`src/rtl/wide_add_pkg.sv`:
```
// Shared types and sizing helpers for the chunked wide adder/subtractor.
package wide_add_pkg;

  typedef enum logic [1:0] {
    IDLE = 2'd0,
    RUN  = 2'd1,
    DONE = 2'd2
  } wadd_state_t;

  // Chunk index width; a single-chunk build still needs a 1-bit counter.
  function automatic int idx_width(input int words);
    return (words > 1) ? $clog2(words) : 1;
  endfunction

endpackage

```
`src/rtl/kogge_stone.sv`:
```
// Kogge-Stone prefix carry network: c[i] is the carry out of bit i, with g[0] acting as carry-in.
module kogge_stone #(
  parameter int N = 16
) (
  input  logic [N:0] g,
  input  logic [N:1] p,
  output logic [N:0] c
);

  localparam int LV = $clog2(N + 1);

  logic [N:0] gv, pv, gn, pn;

  // Each level doubles the span of every (generate, propagate) group.
  always_comb begin
    gv = g;
    pv = {p, 1'b0};
    gn = '0;
    pn = '0;
    for (int l = 0; l < LV; l++) begin
      gn = gv;
      pn = pv;
      for (int i = 0; i <= N; i++) begin
        if (i >= (1 << l)) begin
          gn[i] = gv[i] | (pv[i] & gv[i - (1 << l)]);
          pn[i] = pv[i] & pv[i - (1 << l)];
        end
      end
      gv = gn;
      pv = pn;
    end
    c = gv;
  end

endmodule

```
`src/rtl/wide_add_sequencer.sv`:
```
// Multi-cycle wide add/subtract: one N-bit chunk per RUN cycle through a shared
// prefix-carry network, with the chunk carry registered between cycles.
module wide_add_sequencer
  import wide_add_pkg::*;
#(
  parameter int N     = 16,
  parameter int WORDS = 4
) (
  input  logic                 clk,
  input  logic                 rst_n,
  input  logic                 in_valid,
  output logic                 in_ready,
  input  logic [N*WORDS-1:0]   a,
  input  logic [N*WORDS-1:0]   b,
  input  logic                 cin,
  input  logic                 sub,
  output logic                 out_valid,
  input  logic                 out_ready,
  output logic [N*WORDS-1:0]   sum,
  output logic                 cout,
  output logic                 ovf,
  output logic                 busy,
  output wadd_state_t          dbg_state
);

  localparam int W  = N * WORDS;
  localparam int IW = idx_width(WORDS);

  wadd_state_t   state;
  logic [IW-1:0] idx;
  logic          carry;
  logic [W-1:0]  a_sr, b_sr;
  logic [N:0]    kg, kc;
  logic [N:1]    kp;
  logic [N-1:0]  chunk_sum;
  logic          last;

  // Chunk 0 of the shift registers is always the chunk being added.
  assign kp        = a_sr[N-1:0] ^ b_sr[N-1:0];
  assign kg        = {a_sr[N-1:0] & b_sr[N-1:0], carry};
  assign chunk_sum = kp ^ kc[N-1:0];
  assign last      = (idx == IW'(WORDS - 1));

  kogge_stone #(.N(N)) u_ks (
    .g (kg),
    .p (kp),
    .c (kc)
  );

  // Handshakes: a transfer happens on a rising edge where valid and ready are
  // both high; valid never depends on ready, and in_ready/busy decode state only.
  assign in_ready  = (state == IDLE);
  assign busy      = (state != IDLE);
  assign dbg_state = state;

  always_ff @(posedge clk or negedge rst_n) begin
    if (!rst_n) begin
      state     <= IDLE;
      idx       <= '0;
      carry     <= 1'b0;
      a_sr      <= '0;
      b_sr      <= '0;
      sum       <= '0;
      cout      <= 1'b0;
      ovf       <= 1'b0;
      out_valid <= 1'b0;
    end else begin
      case (state)
        IDLE: begin
          if (in_valid) begin
            a_sr  <= a;
            b_sr  <= sub ? ~b : b;
            carry <= cin;
            idx   <= '0;
            state <= RUN;
          end
        end
        RUN: begin
          for (int k = 0; k < WORDS; k++) begin
            if (idx == IW'(k)) sum[k*N +: N] <= chunk_sum;
          end
          carry <= kc[N];
          a_sr  <= a_sr >> N;
          b_sr  <= b_sr >> N;
          if (last) begin
            idx       <= '0;
            cout      <= kc[N];
            ovf       <= kc[N] ^ kc[N-1];
            out_valid <= 1'b1;
            state     <= DONE;
          end else begin
            idx <= idx + 1'b1;
          end
        end
        DONE: begin
          if (out_ready) begin
            out_valid <= 1'b0;
            state     <= IDLE;
          end
        end
        default: state <= IDLE;
      endcase
    end
  end

endmodule

```
`config.mk`:
```
export PLATFORM = asap7
export DESIGN_NAME = wide_add_sequencer
export DESIGN_NICKNAME = d
export VERILOG_FILES = /design/src/rtl/wide_add_pkg.sv /design/src/rtl/kogge_stone.sv /design/src/rtl/wide_add_sequencer.sv
export SDC_FILE = /design/constraint.sdc
export NUM_CORES = 1
export LEC_CHECK = 0
export BUFFER_PORTS_ARGS = -buffer_cell BUFx2_ASAP7_75t_R
export CORE_MARGIN = 1
export CORE_UTILIZATION = 53
export CORNER = TC
export CTS_BUF_LIST = BUFx8_ASAP7_75t_R
export CTS_CLUSTER_SIZE = 40
export DETAILED_ROUTE_END_ITERATION = 10
export PLACE_DENSITY_LB_ADDON = 0.1
export SLEW_MARGIN = 25
export SYNTH_ARGS = -nofsm -noshare
export SYNTH_HDL_FRONTEND = slang
export SYNTH_HIERARCHICAL = 1
export SYNTH_MINIMUM_KEEP_SIZE = 0
export SYNTH_SLANG_ARGS = --single-unit
```
`constraint.sdc`:
```
# times in ps, capacitances in fF
create_clock -name clk -period 350 [get_ports clk]
set_input_delay 70 -clock clk [delete_from_list [all_inputs] [get_ports clk]]
set_output_delay 70 -clock clk [all_outputs]
set_load 0.5 [all_outputs]
```
== Word-level counts from Yosys, hierarchy flattened ==
Cells that the tools add are included.

* Add/subtract/negate cells: 1
* Equal/unequal tests: 8
* Muxes and demuxes: 17
* Bitwise gates (word level): 151
* Reductions and logical operators: 12

{| class="wikitable"
|+ Operator list
! operator !! count
|-
| 64-bit one-hot mux with 2 select lines || 2
|-
| 64-bit two-way mux || 3
|-
| 1-bit AND || 92
|-
| 64-bit inverter || 1
|-
| 1-bit bitwise OR || 54
|-
| 16-bit XOR || 2
|-
| 16-bit AND || 1
|-
| 2-bit two-way mux || 5
|-
| 2-bit AND reduction || 5
|-
| 2-bit == test (second input constant) || 3
|-
| 2-bit inequality test (second input constant) || 3
|-
| 2-bit one-hot mux with 3 select lines || 1
|-
| 3-bit AND reduction || 2
|-
| 2-bit nonzero test || 3
|-
| 2-bit by 1-bit == test with 1-bit output (second input constant) || 2
|-
| 2-bit logical NOT || 2
|-
| 1-bit one-hot mux with 2 select lines || 2
|-
| 2-bit one-hot mux with 2 select lines || 1
|-
| 1-bit two-way mux || 3
|-
| 2-bit by 1-bit adder with 2-bit output (second input constant) || 1
|-
| 1-bit XOR || 1
|}

* Register bits: 200
* Input port bits: 134
* Output and inout bits: 71
* Word-level logic and storage cells: 201

== Depth between registers and ports, before layout ==
Gate-level depths: netlist of run 1.

* Depth after elaboration: 11
* Mapped depth: 11
* Gate-level depth less buffers: 8

== By module ==
The synthesis of run 1 kept the hierarchy.

{| class="wikitable"
|+ Modules (own cells, without submodules)
! module !! instances !! cells each !! area an instance (µm²) !! seq. area each (µm²)
|-
| wide_add_sequencer || 1 || 969 || 156.064 || 75.816
|-
| kogge_stone || 1 || 67 || 6.751 || 0.000
|}

== Least setup slack after synthesis of run 1 ==
Ideal clock, no wire load.

* Kind: reg2reg
* Start: register b_sr[0]
* End: register sum[44]
* Setup time: 19.0 ps
* Arrival: 341.1 ps
* Required time: 331.0 ps
* Path slack: -10.1 ps
* Cell stages (with the launch flop): 12
* Buffers on the path: 3
* Clock period less this slack: 360.1 ps
* Cells stage by stage: DFFASRHQNx1 XOR2x2 AO21x1 BUFx6f AO221x1 BUFx6f AO221x1 BUFx6f AO21x2 XOR2x1 AND4x1 AO21x1

* Elaborated cells on any way between the ends: 13
* Classes of those cells: bitwise (13)

{| class="wikitable"
|+ RTL lines
! element !! line !! source
|-
| from (decl) || wide_add_sequencer.sv:32 || <nowiki>logic [W-1:0] a_sr, b_sr;</nowiki>
|-
| from (signal assigned) || wide_add_sequencer.sv:72 || <nowiki>b_sr <= sub ? ~b : b;</nowiki>
|-
| from (signal assigned) || wide_add_sequencer.sv:84 || <nowiki>b_sr <= b_sr >> N;</nowiki>
|-
| 16-bit XOR || wide_add_sequencer.sv:39 || <nowiki>assign kp = a_sr[N-1:0] ^ b_sr[N-1:0];</nowiki>
|-
| net kp (one bit) || wide_add_sequencer.sv:34 || <nowiki>logic [N:1] kp;</nowiki>
|-
| 1-bit AND (2 in series) || kogge_stone.sv:26 || <nowiki>pn[i] = pv[i] & pv[i - (1 << l)];</nowiki>
|-
| 1-bit AND || kogge_stone.sv:25 || <nowiki>gn[i] = gv[i] | (pv[i] & gv[i - (1 << l)]);</nowiki>
|-
| 1-bit bitwise OR || kogge_stone.sv:25 ||
|-
| net kc[4] || wide_add_sequencer.sv:33 || <nowiki>logic [N:0] kg, kc;</nowiki>
|-
| 1-bit AND || kogge_stone.sv:25 ||
|-
| 1-bit bitwise OR || kogge_stone.sv:25 ||
|-
| net kc[12] || wide_add_sequencer.sv:33 ||
|-
| 16-bit XOR || wide_add_sequencer.sv:41 || <nowiki>assign chunk_sum = kp ^ kc[N-1:0];</nowiki>
|-
| to (signal, indexed assignment) || wide_add_sequencer.sv:80 || <nowiki>if (idx == IW'(k)) sum[k*N +: N] <= chunk_sum;</nowiki>
|-
| to (decl) || wide_add_sequencer.sv:19 || <nowiki>output logic [N*WORDS-1:0] sum,</nowiki>
|}

The timed path passes the listed nets, and every way through them passes these cells.
A chain may end at the register's enable or synchronous reset.

== Worst setup path after layout of run 1 ==
* Start: register b_sr[1]
* End: register sum[28]

* Cells in the longest elaborated chain, start to end: 9
* Elaborated cells on any way between the ends: 13
* Classes of those cells: bitwise (13)

{| class="wikitable"
|+ Ends and longest elaborated chain
! element !! line
|-
| 16-bit XOR * || wide_add_sequencer.sv:39
|-
| net kp (one bit) || wide_add_sequencer.sv:34
|-
| 1-bit AND || kogge_stone.sv:25
|-
| 1-bit bitwise OR || kogge_stone.sv:25
|-
| 1-bit AND || kogge_stone.sv:25
|-
| 1-bit bitwise OR || kogge_stone.sv:25
|-
| 1-bit bitwise OR * || kogge_stone.sv:25
|-
| net kc[4] || wide_add_sequencer.sv:33
|-
| 1-bit AND * || kogge_stone.sv:25
|-
| 1-bit bitwise OR * || kogge_stone.sv:25
|-
| net kc[12] || wide_add_sequencer.sv:33
|-
| 16-bit XOR * || wide_add_sequencer.sv:41
|}

Mark *: on every way through the listed nets, which the timed path passes. The rest lies on a longest branch.

==> impl_summary.md, run 1 <==
Status
The run finished with clean final reports.

Layout
The final-stage net count is 1561. From synthesis to final layout, the design area changed by 19.16%. The utilization after layout is 64.17%. The antenna diode count is 0. The count of cells in the finished layout, fillers not included, comes to 1568. In the final layout, the share of cells above drive strength 1 is between 30% and 40%. The filler cells instantiated in the layout total about 1700.

Routing
The routed wirelength normalized by instance count is between 2 and 2.5 microns. The total wire length after detailed routing is 3417 microns. The via count is roughly 11000. The count of nets left with antenna violations after detail routing is 0. The average vias per placed instance is roughly 7.2.

The number of search-and-repair iterations in the first detailed-routing pass is 4. The number of DRC markers after the initial detailed-route iteration is 347. The remaining design rule violation count is 0.

Yosys
The average size of a mapped cell is 0.1572 sq um. The number of different library cells in the post-synthesis netlist is 36. In the synthesized netlist, the cells that appear most often are DFFASRHQNx1 (200), INVx1 (134), AO21x1 (89), XNOR2x2 (65), OAI22x1 (59). Summing the sequential cell areas from Yosys gives between 40% and 50% of the chip area. The proportion of netlist area held by the largest area contributor is roughly 47%. The synthesized netlist cell count is 1036. Ranked by total cell area, the synthesized netlist is headed by DFFASRHQNx1 (47%), XNOR2x2 (6.4%), OAI22x1 (5.3%). The synthesized design spends more area on one cell type than any other, namely DFFASRHQNx1.

The dominant synthesized flop cell is DFFASRHQNx1. The number of flip-flops and latches in the synthesized netlist is 200. The number of warnings reported in the yosys synthesis log is 33. After synthesis, the share of flip-flops with an asynchronous set or reset is 100.0%.

The most common cell in the synthesized netlist is DFFASRHQNx1. The cell area after technology mapping is 162.8 sq um.

Worst setup path
The top cell family by delay on the critical path is compound AO/OA/AOI/OAI gates. The largest driver fanout on the critical path is 4. The largest stage delay on the critical path is 72 ps. Among all stages on the critical path, the largest delay is contributed by DFFASRHQNx1. Data arrives at the worst endpoint at 395 ps. The worst setup path is launched from a flop. Among the stages of the critical path, the cell type that occurs most often is AO221x1.

Traced cell by cell, the critical path runs through XOR2x2, AND3x1, AO221x1, AO221x1, AO21x2, XOR2x1, AND4x1, AO21x1. STA puts the critical path data required time at just under 400 ps. The worst setup path category is flop to flop. The register-to-register setup slack is ~1.4 ps. The number of buffers and inverters on the critical path is 0. The startpoint identified for the worst register-to-register timing path is b_sr[1]$_DFFE_PN0P_. The depth of the worst register-to-register path is 8. The critical register-to-register path endpoint is sum[28]$_DFFE_PN0P_.

The worst setup path is captured at a flop.

Timing
Setup repair after global routing could not meet its margin everywhere. In this run the tightest slew margin relative to its limit is a little under half. The maximum achievable frequency is 2869 MHz. The number of endpoints failing setup at the final stage is 0.

The final critical path takes up 99.60% of the cycle. The setup TNS is 0 ps. The final-report hold violation count came to 0. Hold is met by 11.99 ps.

Across the routed clock network, the largest skew measured is 5.491 ps. The slew at the pin closest to its max-slew limit is approximately 170 ps. The worst path needs 348.6 ps of the cycle, external delays included. The number of max-slew violations in the final report came to 0.

Floorplanning
The number of I/O pins is 205. From bottom edge to top edge, the die measures 19.53 microns. The effective utilization at floorplan is 53.85%. Measured along the x axis, the die boundary spans approximately 20 microns.

The standard cell core area is 302.3 sq um. The number of placement rows is 64. The die covers 381.3 sq um.

Power and ir drop
The power per unit of standard cell area is around 22000 nW/um^2. The leakage power summed over all cells is 123.8 nW. Net switching is 41.07% of the power. Across the VDD grid, the largest voltage drop is 0.009760 V. The share of total power in combinational logic is 58.3%. The cell-internal power is 2.483 mW.

In this run, flip-flops and latches consume 30.9% of the power. The clock network fraction of design power is 10.8%. The net switching power figure is between 1.5 and 2 mW.

GRT
The first global-routing pass estimated 5351 microns of wire. The via count of the first global-routing pass is 10250. The pin count of the biggest net entering global routing is between 100 and 150. The global-route total usage across every layer is a little over a tenth. The residual overflow from global routing is 0.

Clock tree
No sink is reached through more buffers than the 2 on the longest clock path. The clock tree from TritonCTS is done. The H-tree was split into 4 levels.

The clock reaches the later pin of the worst-skew pair after between 60 and 70 ps. The total of hold buffers inserted after clock tree synthesis is 0. The number of clock sinks is 200. The clock-pin slew on the worst setup and hold paths is approximately 21 ps. The CTS root buffer is BUFx8.

The number of buffers added by the clock tree synthesis step is 17.

Placement
Buffers placed on the I/O ports in this run total 204. The HPWL after detailed placement is 2462 microns. In this run, placement finished with an instance count of roughly 1500.

The global placement routability congestion is approximately 0.58.

Hold path
The min-delay analysis places its worst path in the category input port to async pin.

Job
The reported max-cap violation count is 0.
## metrics by stage
step	setup WS, ps	area, sq um	power (mW)
floorplan	-8.449	171.5	3.376
global placement	1.968	186.0	3.672
detailed placement	-2.777	186.0	3.694
CTS	0.2660	192.5	4.156
global route	-7.289	194.0	4.370
finish	1.400	194.0	4.214
## area by class of cell
cell class / instances / area (sq um) / share of cell area, %
inverter: 137 / 6.094 / 3.141
timing repair buffer: 260 / 21.45 / 11.05
clock inverter: 14 / 2.814 / 1.450
sequential: 200 / 75.82 / 39.08
clock buffer: 18 / 3.149 / 1.623
multi-input combinational: 611 / 72.21 / 37.22
tap: 128 / 3.732 / 1.924
tie: 200 / 8.748 / 4.509
## worst max-delay path by stage
stage,start,end,slack [ps],cells after the start
floorplan,a_sr[0]$_DFFE_PN0P_,sum[44]$_DFFE_PN0P_,-8,11
global placement,a_sr[1]$_DFFE_PN0P_,sum[28]$_DFFE_PN0P_,2,8
detailed placement,a_sr[1]$_DFFE_PN0P_,sum[28]$_DFFE_PN0P_,-3,8
CTS,a_sr[2]$_DFFE_PN0P_,sum[28]$_DFFE_PN0P_,0.3,8
global route,b_sr[1]$_DFFE_PN0P_,sum[28]$_DFFE_PN0P_,-7,9
finish,b_sr[1]$_DFFE_PN0P_,sum[28]$_DFFE_PN0P_,1,8
## cell usage in the layout (no fill, tap or decap), types with 10 or more instances in the layout
cell	count
XOR2x1	16
AOI21x1	48
NOR2x1	31
OA21x2	10
BUFx6f	10
INVx1	134
TIEHIx1	200
BUFx8	18
BUFx2	203
AND2x2	29
AND4x1	34
XNOR2x2	65
OA22x2	48
OR3x1	55
XOR2x2	16
OAI22x1	59
AO32x1	16
AO21x1	88
DFFASRHQNx1	200
OA211x2	49
AO21x2	11
BUFx3	41
## power groups by stage
| stage | combinational [mW] | clock (mW) | sequential [mW] |
|---|---|---|---|
| 6_report | 2.46 | 0.455 | 1.30 |
| 5_1_grt | 2.57 | 0.477 | 1.32 |
| 4_1_cts | 2.39 | 0.459 | 1.31 |
| 3_5_place_dp | 2.37 | 0 | 1.33 |
| 3_3_place_gp | 2.35 | 0 | 1.32 |
| 2_1_floorplan | 2.07 | 0 | 1.30 |
## state kept, by name, summed over array words and instances (netlist names)
name / cells
sum: 64
ovf: 1
b_sr: 64
cout: 1
dbg_state: 2
out_valid: 1
carry: 1
idx: 2
a_sr: 64
## kinds of logic (layout without fill, tap and decap cells)
logic type	count (synthesis)	count (layout)	share of synthesized area [%]
AOI/OAI and AO/OA	345	345	25.10
xor gates and xnor gates	97	97	9.698
buffers and inverters	224	429	9.152
DFF	200	200	46.57
other	1	200	0.02686
and+or+nand+nor	169	169	9.456
## repair_timing
item                                   4_1_cts  5_1_grt
setup endpoints to repair                    7       11
endpoints found under the hold margin        0        0
gates cloned                                 0        2
setup buffers                                4        8
gates resized for setup                      4        4
pin swaps                                    0        8
## routing by layer
metal	vias to the layer above	part of all wire, %	track usage [%]	routed length, microns
M1	4128	-	-	-
M2	6300	36	25.04	1227
M3	737	50	21.90	1697
M4	109	11	3.409	380
M5	0	3.3	2.763	112
M6	0	0	0	0
M7	-	0	0	0
No activity file was read; power rests on OpenSTA's default activity.
==> run 2: changes to the inputs <==
- BUFFER_PORTS_ARGS: -buffer_cell BUFx2_ASAP7_75t_R -> -buffer_cell BUFx4_ASAP7_75t_R
- RECOVER_POWER: not set -> 25
==> impl_summary.md, run 2 (synthesized netlist as in run 1, its figures left out) <==
Status
The flow ran to the end, and the final reports show no timing, DRC or antenna violations.

Power and ir drop
The net switching power figure is 1.712 mW (-1.1%). The proportion of total power due to net switching was 40.34% (-0.73 points). The maximum VDD drop is 0.006380 V (-35%). The clock network fraction of design power came to 10.6% (-0.2 points). The share of total power in combinational logic is 58.7% (+0.4 points). The power per unit of standard cell area is 21550 nW/um^2 (-0.79%). The leakage power summed over all cells came to 132.3 nW (+6.8%).

The cell-internal power is 2.532 mW (+2.0%). The sequential group share of total power is 30.7% (-0.2 points).

Worst setup path
The critical path starts at b_sr[0]$_DFFE_PN0P_. The depth of the worst register-to-register path came to 8 (unchanged). The worst setup path is of the flop to flop kind.

The startpoint identified for the worst register-to-register timing path is b_sr[0]$_DFFE_PN0P_. The register-to-register setup slack is 9 ps (+8 ps). The largest driver fanout on the critical path is 4 (unchanged).

STA classifies the critical path startpoint as a flop. The required time of the critical path is 397 ps (about the same). The category of the worst setup path capture point is a flop. The worst endpoint data arrival time is 388 ps (-7 ps).

Clock tree
The clock-pin slew on the worst setup and hold paths came to 23 ps (about the same). The total of hold buffers inserted after clock tree synthesis is 0 (unchanged). The CTS root buffer is BUFx8. The total number of H-tree levels was 4 (unchanged).

The number of buffers between clock root and the deepest sink came to 2 (unchanged). The number of clock sinks is 200 (unchanged). The number of buffers added by the clock tree synthesis step was 17 (unchanged). The worst-skew pair later-pin latency was 69 ps (+2 ps).

The clock tree from TritonCTS is done.

Floorplanning
The height of the die is 19.53 microns (unchanged). The standard cell core area is 302.3 sq um (unchanged). The horizontal extent of the die is 19.53 microns (unchanged). The effective utilization at floorplan is 53.85% (unchanged).

The area enclosed by the die boundary is 381.3 sq um (unchanged). The number of placement rows is 64 (unchanged). The number of I/O pins is 205 (unchanged).

Timing
The number of max-slew violations in the final report is 0 (unchanged). Setup repair after global routing left no endpoint under its margin. The maximum achievable frequency is 2933 MHz (+2.2%).

The final clock skew is 6.521 ps (+1.030 ps). The relative slew slack is 16.96% (-29 points). The clock period minus final worst setup slack is 341.0 ps (-7.624 ps). The final-report hold violation count is 0 (unchanged). The slew at the pin closest to its max-slew limit is 265.7 ps (+91.70 ps). The number of endpoints failing setup at the final stage is 0 (unchanged). The minimum setup slack in the final design is 9.024 ps (+7.624 ps).

The share of the clock period used by the worst path after layout was 97.42% (-2.2 points).

Hold path
The worst hold path was traced through 2 stages. The launch instance of the worst min-delay path is a[61]. The path class of the tightest hold or removal check is input port to flop.

Layout
The leading cell type in the layout, fill and taps excluded is BUFx4. The layout overhead on the synthesized area is 20.98%. The share of layout cells above drive strength 1 is 36.54% (-0.47 points). The utilization after layout is 65.15% (+0.98 points). The library cells used most frequently in the layout, excluding fill and tap cells, are BUFx4 (204), DFFASRHQNx1 (200), TIEHIx1 (200), INVx1 (136), AO21x1 (89).

The count of non-filler cells in the finished layout came to 1562 (-0.38%). The largest registers in the layout are a_sr (64), b_sr (64), sum (64). The final-stage net count is 1556 (-0.32%).

The antenna diode count is 0 (unchanged).

Routing
The routed wire length on M3 came to 1740 microns (+2.5%). The number of search-and-repair iterations in the first detailed-routing pass is 4 (unchanged). The number of DRC markers after the initial detailed-route iteration is 281 (-19%). The via count is 11180 (-0.84%). The remaining design rule violation count came to 0 (unchanged). The wire length on M4 is 347 microns (-8.7%).

The average vias per placed instance was 7.157 (-0.46%). The count of nets left with antenna violations after detail routing is 0 (unchanged). The M2 layer wirelength in the final routing was 1273 microns (+3.7%).

The routed wirelength normalized by instance count came to 2.230 microns (+2.4%). The total wire length after detailed routing is 3484 microns (+2.0%).

GRT
The first-pass GRT wire length is 5416 microns (+1.2%). The layer with the highest usage after global routing is M2. The M2 track demand over resource is 25.80% (+0.76 points). The routing usage on M4 is 3.287% (-0.12 points). The pin count of the biggest net entering global routing is 87 (-14%). The residual overflow from global routing came to 0 (unchanged). The M3 routing resource usage after global routing is 22.08% (+0.18 points). The global-route total usage across every layer is 11.03% (+0.21 points). The via count of the first global-routing pass was 10180 (-0.75%).

Job
The reported max-cap violation count was 0 (unchanged).

Placement
The global placement routability congestion came to 0.5736 (-1.4%). The estimated wirelength of the detail-placed design is 2556 microns (+3.8%). The number of buffers added on ports came to 204 (unchanged). The number of placed instances, taps included came to 1523 (+0.066%). The worst-case setup slack after placement is -3.796 ps (-1.019 ps).
-- run 2: cell count changes in the layout (fill, tap and decap cells not counted), moves of 3 or more --
cell	change
INVx5	+3
BUFx4	+204
BUFx3	-6
CKINVDCx5p33	-5
BUFx2	-199
-- run 2: layout make-up --
type / instances / area (sq um)
clock buffer: 20 / 3.499
fill: 1666 / 105.4
tie: 200 / 8.748
inverter: 137 / 6.094
sequential: 200 / 75.82
timing repair buffer: 255 / 26.01
tap: 128 / 3.732
multi-input combinational: 611 / 72.16
clock inverter: 11 / 0.9185
-- run 2: timing repair --
action                                  in CTS  in global routing
cloned                                       0                  1
pin swaps                                    1                  2
setup buffers                                4                  3
endpoints found under the setup margin       6                  9
resized for setup                            6                  1
-- run 2: layer usage --
metal | vias up | share of wire [%]
M7 | - | 0
M6 | 0 | 0
M5 | 0 | 3.5
M4 | 122 | 10
M3 | 710 | 50
M2 | 6226 | 37
M1 | 4121 | -
-- run 2: power by group through the flow --
stage / clock network [mW] / registers (mW) / logic, mW
3_5_place_dp: 0 / 1.33 / 2.45
3_3_place_gp: 0 / 1.32 / 2.43
6_report: 0.450 / 1.30 / 2.49
5_1_grt: 0.472 / 1.32 / 2.60
2_1_floorplan: 0 / 1.30 / 2.07
4_1_cts: 0.453 / 1.30 / 2.48
-- run 2: worst max-delay path, cell delays in order (launching register included) --
cell         delay, ps
DFFASRHQNx1         65
XOR2x2              43
AO21x1              29
AO221x2             42
AO221x1             37
AO21x2              26
XOR2x1              28
AND4x1              34
AO21x1              18
-- run 2: final timing paths --
check                                             to
worst max-delay path             sum[28]$_DFFE_PN0P_
worst min-delay path            a_sr[61]$_DFFE_PN0P_
worst max register to register   sum[28]$_DFFE_PN0P_
worst min register to register  b_sr[52]$_DFFE_PN0P_
max in group asynchronous        sum[60]$_DFFE_PN0P_
min in group asynchronous        sum[51]$_DFFE_PN0P_
-- run 2: metrics by stage --
stage	cell area, sq um	setup TNS (ps)	hold WS, ps	power (mW)
finish	197.0	0	28.94	4.244
global route	197.0	0	24.75	4.394
CTS	196.8	-3.276	12.42	4.234
detailed placement	191.8	-6.475	56.77	3.779
global placement	191.8	0	56.21	3.747
floorplan	171.5	-27.06	48.84	3.376
